$ cat src/rtl/lc3b_mem_arbiter.sv
// lc3b_mem_arbiter: shares one downstream memory port between the IF
// (read-only) and MEM (read/write) pipeline interfaces.
// A three-state FSM serialises the requesters. The granted request is
// captured into the pmem_* registers, and the completion handshake is
// routed back only to the granted requester.
// Optional build macro ARB_ROUND_ROBIN_EN: when it is defined, contention is
// resolved by alternating the grant. When it is undefined, MEM always wins
// over IF.
module lc3b_mem_arbiter #(
  parameter int ADDR_WIDTH = 16,
  parameter int DATA_WIDTH = 16
) (
  input  logic                  clk,
  input  logic                  rst_n,
  input  logic [ADDR_WIDTH-1:0] if_memaddr,
  input  logic                  if_memread,
  input  logic [1:0]            if_mem_byte_enable,
  output logic                  if_mem_resp,
  output logic [DATA_WIDTH-1:0] if_mem_rdata,
  input  logic [ADDR_WIDTH-1:0] mem_memaddr,
  input  logic                  mem_memread,
  input  logic                  mem_memwrite,
  input  logic [DATA_WIDTH-1:0] mem_mem_wdata,
  input  logic [1:0]            mem_mem_byte_enable,
  output logic                  mem_mem_resp,
  output logic [DATA_WIDTH-1:0] mem_mem_rdata,
  output logic [ADDR_WIDTH-1:0] pmem_address,
  output logic                  pmem_read,
  output logic                  pmem_write,
  output logic [DATA_WIDTH-1:0] pmem_wdata,
  output logic [1:0]            pmem_byte_enable,
  input  logic                  pmem_resp,
  input  logic [DATA_WIDTH-1:0] pmem_rdata,
  output logic                  arb_busy
);

  typedef enum logic [1:0] {
    IDLE      = 2'd0,
    SERVE_IF  = 2'd1,
    SERVE_MEM = 2'd2
  } state_t;

  state_t state;
  logic   mem_req;
  logic   grant_mem;

  assign mem_req = mem_memread | mem_memwrite;

`ifdef ARB_ROUND_ROBIN_EN
  // last_grant: 1'b1 means MEM was served last, 1'b0 means IF
  logic last_grant;

  // Under contention, grant whichever requester was not served last
  always_comb begin
    grant_mem = 1'b0;
    if (mem_req && if_memread) begin
      grant_mem = ~last_grant;
    end else begin
      grant_mem = mem_req;
    end
  end

  // Remember the most recent grant, updated on every entry to a SERVE state
  always_ff @(posedge clk) begin
    if (!rst_n) begin
      last_grant <= 1'b0;
    end else if (state == IDLE && (mem_req || if_memread)) begin
      last_grant <= grant_mem;
    end else begin
      last_grant <= last_grant;
    end
  end
`else
  // Fixed priority: any MEM request wins over IF
  always_comb begin
    grant_mem = 1'b0;
    if (mem_req) begin
      grant_mem = 1'b1;
    end else begin
      grant_mem = 1'b0;
    end
  end
`endif

  // Arbitration FSM; captures the granted request into the pmem_* registers
  always_ff @(posedge clk) begin
    if (!rst_n) begin
      state            <= IDLE;
      pmem_address     <= {ADDR_WIDTH{1'b0}};
      pmem_wdata       <= {DATA_WIDTH{1'b0}};
      pmem_byte_enable <= 2'b00;
      pmem_read        <= 1'b0;
      pmem_write       <= 1'b0;
    end else begin
      case (state)
        IDLE: begin
          if (grant_mem) begin
            state            <= SERVE_MEM;
            pmem_address     <= mem_memaddr;
            pmem_wdata       <= mem_mem_wdata;
            pmem_byte_enable <= mem_mem_byte_enable;
            // A simultaneous read and write is illegal; the write wins
            pmem_write       <= mem_memwrite;
            pmem_read        <= mem_memread & ~mem_memwrite;
          end else if (if_memread) begin
            state            <= SERVE_IF;
            pmem_address     <= if_memaddr;
            pmem_wdata       <= {DATA_WIDTH{1'b0}};
            pmem_byte_enable <= if_mem_byte_enable;
            pmem_read        <= 1'b1;
            pmem_write       <= 1'b0;
          end else begin
            state <= IDLE;
          end
        end
        SERVE_IF, SERVE_MEM: begin
          // Hold the captured request until the downstream completes
          if (pmem_resp) begin
            state      <= IDLE;
            pmem_read  <= 1'b0;
            pmem_write <= 1'b0;
          end else begin
            state <= state;
          end
        end
        default: begin
          state      <= IDLE;
          pmem_read  <= 1'b0;
          pmem_write <= 1'b0;
        end
      endcase
    end
  end

  // Route the completion strobe and read data to the granted requester only
  always_comb begin
    if_mem_resp   = 1'b0;
    mem_mem_resp  = 1'b0;
    if_mem_rdata  = {DATA_WIDTH{1'b0}};
    mem_mem_rdata = {DATA_WIDTH{1'b0}};
    if (state == SERVE_IF && pmem_resp) begin
      if_mem_resp  = 1'b1;
      if_mem_rdata = pmem_rdata;
    end else if (state == SERVE_MEM && pmem_resp) begin
      mem_mem_resp  = 1'b1;
      mem_mem_rdata = pmem_rdata;
    end else begin
      if_mem_resp  = 1'b0;
      mem_mem_resp = 1'b0;
    end
  end

  assign arb_busy = (state != IDLE);

endmodule
$ cat config.mk
export PLATFORM = asap7
export DESIGN_NAME = lc3b_mem_arbiter
export DESIGN_NICKNAME = d
export VERILOG_FILES = /design/src/rtl/lc3b_mem_arbiter.sv
export SDC_FILE = /design/constraint.sdc
export NUM_CORES = 1
export LEC_CHECK = 0
export ABC_CLOCK_PERIOD_IN_PS = 204
export BUFFER_PORTS_ARGS = -buffer_cell BUFx2_ASAP7_75t_R
export CORE_MARGIN = 1.2
export CORE_UTILIZATION = 45
export CORNER = BC
export CTS_CLUSTER_SIZE = 28
export DETAILED_ROUTE_END_ITERATION = 8
export GPL_TIMING_DRIVEN = 1
export PLACE_DENSITY = 0.82
export SKIP_CTS_REPAIR_TIMING = 1
export SYNTH_ARGS = -nofsm -noshare
export SYNTH_HDL_FRONTEND = slang
export SYNTH_SLANG_ARGS = --single-unit
$ cat constraint.sdc
# times in ps, capacitances in fF
create_clock -name clk -period 204 [get_ports clk]
set_input_delay 30.6 -clock clk [delete_from_list [all_inputs] [get_ports clk]]
set_output_delay 30.6 -clock clk [all_outputs]
set_load 2 [all_outputs]
==> results of run 1 <==
[final cells by class]
cell class	instances	area (um2)	area share [%]
clock buffer	8	0.714	1.69
sequential	38	11.1	26.3
inverter	41	1.87	4.42
timing repair buffer	151	11.2	26.6
multi-input combinational	158	15.7	37.1
tap	58	1.69	4.00
[flip-flops by register name, indices dropped and copies added (netlist names)]
register and cells:
pmem_address 16, pmem_byte_enable 2, pmem_read 1, pmem_wdata 16, pmem_write 1, state 2
[per-layer routing]
metal  part of all wire (%)  vias to the layer above  track usage (%)
M4                       15                       65             5.19
M6                        0                        0                0
M3                       38                      191             13.3
M5                      8.7                        0             4.52
M1                        -                     1106                -
M2                       38                     1284             16.4
M7                        0                        -                0
[path summary, 6_finish.rpt]
check / slack, ps / to / from / cells past startpoint
worst max-delay path: 4 / if_mem_rdata[9] / state[0] / 4
worst min-delay path: 15 / pmem_wdata[6] / mem_mem_wdata[6] / 3
worst max register to register: 6 / pmem_address[0] / state[0] / 7
worst min register to register: 56 / pmem_wdata[6] / pmem_wdata[6] / 3
[layout by cell type, fill, tap and decap left out, types with 2 or more instances in the layout]
cell | synthesis | routed
INVx1 | 40 | 39
DFFHQNx1 | 38 | 37
OA211x2 | 21 | 21
OA21x2 | 3 | 3
AND2x4 | 5 | 5
BUFx4f | 0 | 3
AND3x1 | 6 | 4
BUFx3 | 1 | 5
BUFx2 | 14 | 149
BUFx6f | 4 | 2
AND3x4 | 0 | 3
AND2x2 | 63 | 63
NOR2x1 | 2 | 2
OR2x2 | 2 | 2
AO21x1 | 19 | 19
AO32x1 | 16 | 16
NAND2x1 | 18 | 18
[synth_stat cells]
cell	number	area (um2)
OR2x2	2	0.175
DFFHQNx1	38	11.1
NOR3x1	1	0.160
OA21x2	3	0.306
NOR2x1	2	0.175
BUFx2	14	1.02
AND3x1	6	0.525
AO32x1	16	1.87
AO21x1	19	1.66
BUFx6f	4	0.583
INVx5	1	0.102
AO21x2	1	0.102
INVx1	40	1.75
OA211x2	21	2.45
AND2x2	63	5.51
NAND2x1	18	1.57
AND2x4	5	0.729
BUFx3	1	0.0875
[power by group through the flow]
| stage | clock, W | combinational, W | sequential (W) |
|---|---|---|---|
| floorplan | 0 | 0.000159 | 0.000341 |
| global route | 0.000173 | 0.000248 | 0.000334 |
| global placement | 0 | 0.000231 | 0.000342 |
| finish | 0.000162 | 0.000237 | 0.000332 |
| CTS | 0.000163 | 0.000234 | 0.000332 |
| detailed placement | 0 | 0.000233 | 0.000342 |
[logic make-up (layout without fill, tap and decap cells)]
logic type | after synthesis | count (layout)
buffers and inverters | 60 | 200
flip-flops | 38 | 38
AO/OA/AOI/OAI | 60 | 60
AND/OR/NAND/NOR | 97 | 98
[critical path, stage by stage (launching register included)]
cell and delay [ps]:
DFFHQNx1 51, INVx1 13, AND3x4 29, AND2x2 19, BUFx2 15
[stage by stage]
stage | TNS, ps | instance area, um2
after floorplan | 0 | 29.9
after global placement | 0 | 40.9
after detailed placement | 0 | 40.9
after CTS | -655 | 41.6
after global routing | 0 | 42.3
final | 0 | 42.3
==> impl_metrics.tcl, run 1 <==
set metrics [dict create \
    viasPerCell 5.83 \
    slew_viol_final 0 \
    cts_buffers 5 \
    required_ps 173 \
    path_clk_slew_ps 26 \
    grt_pass1_wl_um 1150 \
    ant_nets 0 \
    relSlewSlack_pct 69.7 \
    cap_violations 0 \
    netlist_area_um2 29.9 \
    p_comb_share_pct 32.4 \
    cp-end-kind "output pin" \
    synth-simple-area-share_pct 29.6 \
    synth_xor_area_share_pct 0 \
    max-vdd-ir-drop_mv 4.02 \
    dr_wl_m4_um 112 \
    root_buffer "BUFx2" \
    rows 29 \
    setup_viol 0 \
    track_usage_pct 7.93 \
    syn_nets 329 \
    core_area_um2 63.4 \
    finalHoldViolCount 0 \
    first_pass_iters 3 \
    fp.dieW_um 10.5 \
    dp_hpwl_um 613 \
    finClkSkew_ps 3.64 \
    drcViolationCount 0 \
    clockPowerShare_pct 22.2 \
    crit_fanout 17 \
    io-pin-count 145 \
    fmax_mhz 5000 \
    dieArea_um2 111 \
    synthCells 255 \
    worst_slew_pin_slew_ps 96.8 \
    p_int_w 0.000514 \
    die_h_um 10.5 \
    synth_area_per_cell_um2 0.117 \
    drt_iter0_markers 53 \
    place_inst 443 \
    wl_per_cell_um 1.68 \
    fin_crit_sh_pct 98.0 \
    power_density_nw_per_um2 17300 \
    pre_cts_ws_ps 19.7 \
    wl_m3_um 293 \
    p_sw_w 0.000217 \
    cts_tree "built" \
    p_seq_share_pct 45.4 \
    clkSinkCount 38 \
    cp.arrival_ps 169 \
    synth_compound_area_share_pct 21.4 \
    overflow 0 \
    finalWorstSetupSlack_ps 4.14 \
    area_growth_pct 41.6 \
    diodes 0 \
    min_period_ps 200 \
    wl_m2_um 290 \
    routed_wl_um 763 \
    drive_gt1_share_pct 65.7 \
    grt_setup_unrepaired "no" \
    utilization_pct 66.6 \
    finalPower_w 0.000731 \
    first_global_vias 2617 \
    outcome "finished, final reports clean" \
    swShare_pct 29.7 \
    clockBufferDepth 2 \
    ys_ff_latch 38 \
    synth_comb_area_leader "simple AND/OR/NAND/NOR gates" \
    final_nets 469 \
    synthAdderAreaFrac_pct 0 \
    yosysWarnings 1 \
    p_leak_nw 27.6 \
    worst-setup-path-type "register to output pin" \
    grt_max_degree 39 \
    synth-seq-area-share_pct 37.1 \
    fin_cells 454 \
    port_buffers 144 \
    fillers 379 \
    vias 2646 \
    htree_num_levels 2 \
    clk_latency_ps 39 \
    hold_class "input pin to register" \
    cp-start-kind "register" \
    start_util_pct 47.1 \
    gp_congestion 0.505 \
    hold-worst-slack_ps 15.3 \
    synth_cell_type_count 18 \
]
No activity file was read; power rests on OpenSTA's default activity.
==> run 2, diff against run 1 <==
--- a/config.mk
+++ b/config.mk
@@ -13,7 +13,7 @@
 export CTS_CLUSTER_SIZE = 28
 export DETAILED_ROUTE_END_ITERATION = 8
 export GPL_TIMING_DRIVEN = 1
-export PLACE_DENSITY = 0.82
+export PLACE_DENSITY = 0.86
 export SKIP_CTS_REPAIR_TIMING = 1
 export SYNTH_ARGS = -nofsm -noshare
 export SYNTH_HDL_FRONTEND = slang
==> run 2 against run 1 <==
Compared with the run above: register-to-register slack improved by 12 ps; clock power is 19% lower; total power is 4.0% lower; sequential power about the same; sequential share of layout area increased by 0.20 points; clock skew is 0.65 ps lower; critical path type unchanged.
==> impl_metrics.tcl, run 2 (synthesis results as in run 1) <==
set metrics [dict create \
    outcome "finished, final reports clean" \
    path_cells "INVx1, AND3x2, AND2x2, BUFx2" \
    max-vdd-ir-drop_mv 4.54 \
    finalWorstSetupSlack_ps 3.87 \
    dr_wl_m4_um 117 \
    htree_num_levels 2 \
    dieArea_um2 111 \
    fillers 381 \
    root_buffer "BUFx2" \
    first_pass_iters 3 \
    p_leak_nw 27.4 \
    p_sw_w 0.000209 \
    p_seq_share_pct 47.2 \
    start_util_pct 47.1 \
    dp_hpwl_um 612 \
    wl_per_cell_um 1.64 \
    grt_max_degree 39 \
    finalPower_w 0.000702 \
    area_growth_pct 40.5 \
    drcViolationCount 0 \
    final_area_um2 41.9 \
    required_ps 173 \
    fp.dieW_um 10.5 \
    power_density_nw_per_um2 16700 \
    clockPowerShare_pct 18.8 \
    ant_nets 0 \
    layout_common_cells "149 x BUFx2, 63 x AND2x2, 40 x INVx1" \
    setup_viol 0 \
    vias 2605 \
    p_int_w 0.000493 \
    clockBufferDepth 2 \
    finClkSkew_ps 2.99 \
    reg_top3 "pmem_address x16, pmem_wdata x16" \
    slew_viol_final 0 \
    wl_m3_um 299 \
    gp_congestion 0.543 \
    drive_gt1_share_pct 65.3 \
    slowest_delay_ps 46 \
    crit_slowest_cell "DFFHQNx1" \
    die_h_um 10.5 \
    relSlewSlack_pct 69.8 \
    path_clk_slew_ps 24 \
    viasPerCell 5.75 \
    cts_buffers 5 \
    diodes 0 \
    placed_area_um2 41.1 \
    cap_violations 0 \
    clk_latency_ps 37 \
    track_usage_pct 7.95 \
    core_area_um2 63.4 \
    port_buffers 144 \
    rows 29 \
    drt_iter0_markers 54 \
    final_common_cell "BUFx2" \
    cp.arrival_ps 170 \
    crit_fanout 17 \
    final_nets 470 \
    overflow 0 \
    p_comb_share_pct 34.0 \
    io-pin-count 145 \
    grt_pass1_wl_um 1150 \
    cp-start-kind "register" \
    wl_m2_um 279 \
    pre_cts_ws_ps 20.1 \
    grt_setup_unrepaired "yes" \
    cp-end-kind "output pin" \
    min_period_ps 200 \
    finalHoldViolCount 0 \
    swShare_pct 29.8 \
    worst_slew_pin_slew_ps 96.7 \
    worst-setup-path-type "register to output pin" \
    clkSinkCount 38 \
    hold_class "input pin to register" \
    fmax_mhz 5000 \
    rrSetupSlack_ps 17 \
    setup_tns_ps 0 \
    first_global_vias 2577 \
    cts_tree "built" \
    routed_wl_um 745 \
    fin_crit_sh_pct 98.1 \
]
==> run 2: changes by cell type in the layout (fill, tap and decap cells not counted) <==
cell / previous run / this run
AND3x4: 3 / 1
BUFx4f: 3 / 1
AND3x2: 0 / 1
BUFx3: 5 / 6
BUFx6f: 2 / 3
INVx1: 39 / 40
INVx2: 1 / 0
==> run 2: power by group through the flow <==
stage	Sequential (W)	Clock (W)	Combinational (W)
5_1_grt	0.000333	0.000141	0.000251
6_report	0.000331	0.000132	0.000239
2_1_floorplan	0.000341	0	0.000159
3_5_place_dp	0.000342	0	0.000236
4_1_cts	0.000332	0.000134	0.000237
3_3_place_gp	0.000342	0	0.000234
==> run 2: worst max-delay path: cells and delay by family (launching register included) <==
family                 cells  cell delay [ps]
buffers and inverters      2               25
AND/OR/NAND/NOR            2               57
flip-flops                 1               46
==> run 2: per-stage QoR <==
step / std cells / hold slack (ps) / util [%]
after floorplan: 255 / 41.2 / -
after global placement: 444 / 54.9 / 64.7
after detailed placement: 444 / 55.1 / 64.7
after CTS: 450 / 16.1 / 65.5
after global routing: 453 / 14.6 / 66.1
final: 453 / 16.7 / 66.1
==> run 2: cell type report <==
class | count | area, um2 | share of cell area, %
Timing Repair Buffer | 153 | 11.5 | 27.3
Sequential cell | 38 | 11.1 | 26.5
Multi-Input combinational cell | 157 | 15.4 | 36.6
Inverter | 41 | 1.85 | 4.41
Clock buffer | 6 | 0.481 | 1.15
Tap cell | 58 | 1.69 | 4.03
==> run 2: path summary, 6_finish.rpt <==
kind,startpoint,endpoint,cells after the start
hold reg to reg,pmem_wdata[5],pmem_wdata[5],3
setup / recovery,state[0],if_mem_rdata[2],4
setup reg to reg,state[1],pmem_wdata[8],7
hold / removal,mem_memwrite,pmem_read,3
==> run 2: layer usage <==
layer / share of wire [%] / GRT usage [%] / vias to the layer above
M7: 0 / 0 / -
M6: 0 / 0 / 0
M5: 6.4 / 3.39 / 0
M4: 16 / 5.77 / 56
M3: 40 / 13.8 / 209
M2: 37 / 16.3 / 1236
M1: - / - / 1104
==> run 3, diff against run 2 <==
--- a/config.mk
+++ b/config.mk
@@ -13,7 +13,7 @@
 export CTS_CLUSTER_SIZE = 28
 export DETAILED_ROUTE_END_ITERATION = 8
 export GPL_TIMING_DRIVEN = 1
-export PLACE_DENSITY = 0.86
+export PLACE_DENSITY = 0.78
 export SKIP_CTS_REPAIR_TIMING = 1
 export SYNTH_ARGS = -nofsm -noshare
 export SYNTH_HDL_FRONTEND = slang
==> run 3 against run 2 <==
Compared with the run above: cell count increased by 0.66%; global-route usage increased by 0.13 points; highest routed layer unchanged; routed wire length increased by 0.40%; register-to-register slack got worse by 4 ps; combinational power about the same; die area unchanged; clock power increased by 82%; sequential cell count unchanged.
==> impl_metrics.tcl, run 3 (synthesis results as in run 1) <==
set metrics [dict create \
    grt_setup_unrepaired "yes" \
    utilization_pct 67.4 \
    fin_cells 456 \
    clk_latency_ps 39 \
    diodes 0 \
    slowest_delay_ps 52 \
    hold-worst-slack_ps 15.0 \
    required_ps 173 \
    viasPerCell 5.70 \
    drive_gt1_share_pct 66.1 \
    place_inst 444 \
    dp_hpwl_um 609 \
    slew_viol_final 0 \
    outcome "finished, final reports clean" \
    p_leak_nw 28.2 \
    ant_nets 0 \
    rrSetupSlack_ps 13 \
    port_buffers 144 \
    track_usage_pct 8.08 \
    root_buffer "BUFx2" \
    m3_usage_pct 13.5 \
    worst_slew_pin_slew_ps 100 \
    cp-start-kind "register" \
    relSlewSlack_pct 68.7 \
    top_usage_layer "M2" \
    vias 2601 \
    grt_max_degree 39 \
    wl_per_cell_um 1.64 \
    setup_viol 0 \
    drcViolationCount 0 \
    routed_wl_um 748 \
    clkSinkCount 38 \
    first_global_vias 2615 \
    die_h_um 10.5 \
    reg_top3 "pmem_address x16, pmem_wdata x16" \
    final_common_cell "BUFx2" \
    m2_usage_pct 16.8 \
    first_pass_iters 3 \
    cts_tree "built" \
    m4_usage_pct 4.94 \
    area_growth_pct 43.3 \
    fp.dieW_um 10.5 \
    cts_buffers 5 \
    core_area_um2 63.4 \
    final_nets 471 \
    finClkSkew_ps 3.98 \
    final_area_um2 42.8 \
    crit_fanout 17 \
    start_util_pct 47.1 \
    power_density_nw_per_um2 19000 \
    min_period_ps 199 \
    fillers 367 \
    grt_pass1_wl_um 1180 \
    htree_num_levels 2 \
    hold_class "input pin to register" \
    dieArea_um2 111 \
    overflow 0 \
    cp-end-kind "output pin" \
    max-vdd-ir-drop_mv 6.04 \
    fin_crit_sh_pct 97.8 \
    crit_slowest_cell "DFFHQNx2" \
    path_clk_slew_ps 27 \
    drt_iter0_markers 52 \
    cap_violations 0 \
    fmax_mhz 5010 \
    rows 29 \
    cp.arrival_ps 169 \
    finalHoldViolCount 0 \
    clockBufferDepth 2 \
    gp_congestion 0.523 \
    placed_area_um2 41.0 \
    io-pin-count 145 \
    layout_common_cells "149 x BUFx2, 63 x AND2x2, 39 x INVx1" \
    worst-setup-path-type "register to output pin" \
    path_cells "BUFx3, AND3x4, AND2x2, BUFx2" \
]
[run 3: cell count changes in the layout (fill, tap and decap cells not counted), sizes merged]
| cell | before | now |
|---|---|---|
| BUF | 159 | 162 |
[run 3: final cells by class]
type | count | area, um2 | share of cell area, %
Multi-Input combinational cell | 157 | 15.5 | 36.2
Tap cell | 58 | 1.69 | 3.95
Clock buffer | 8 | 1.15 | 2.69
Timing Repair Buffer | 154 | 11.5 | 26.9
Sequential cell | 38 | 11.1 | 26.0
Inverter | 41 | 1.87 | 4.36
[run 3: report_power, final]
group / internal (W) / switching [W] / total [W]
clock network: 0.000143 / 0.0000974 / 0.000240
logic: 0.000132 / 0.000108 / 0.000239
registers: 0.000316 / 0.0000155 / 0.000332
total: 0.000591 / 0.000220 / 0.000811
[run 3: through the flow]
| step | total power, W | worst slack [ps] | TNS [ps] |
|---|---|---|---|
| 3_3_place_gp | 0.000575 | 24.7 | 0 |
| 2_1_floorplan | 0.000500 | 34.8 | 0 |
| 6_report | 0.000811 | 4.52 | 0 |
| 4_1_cts | 0.000810 | -25.3 | -698 |
| 5_1_grt | 0.000835 | -1.72 | -5.29 |
| 3_5_place_dp | 0.000577 | 21.9 | 0 |
[run 3: worst max-delay path, delay by kind of cell, from the launching register on]
kind	cells	cell delay (ps)
buffers and inverters	2	31
AND/OR/NAND/NOR	2	45
flip-flops	1	52
[run 3: metal layers]
layer / wire length (um) / part of all wire (%)
M2: 276 / 37
M3: 295 / 39
M4: 111 / 15
M5: 65 / 8.7
M6: 0 / 0
M7: 0 / 0
[run 3: final timing paths]
kind	from	to	depth (start not counted)
max	state[1]	if_mem_rdata[7]	4
min	mem_mem_wdata[6]	pmem_wdata[6]	3
max reg2reg	state[1]	pmem_wdata[13]	7
min reg2reg	pmem_wdata[10]	pmem_wdata[10]	3
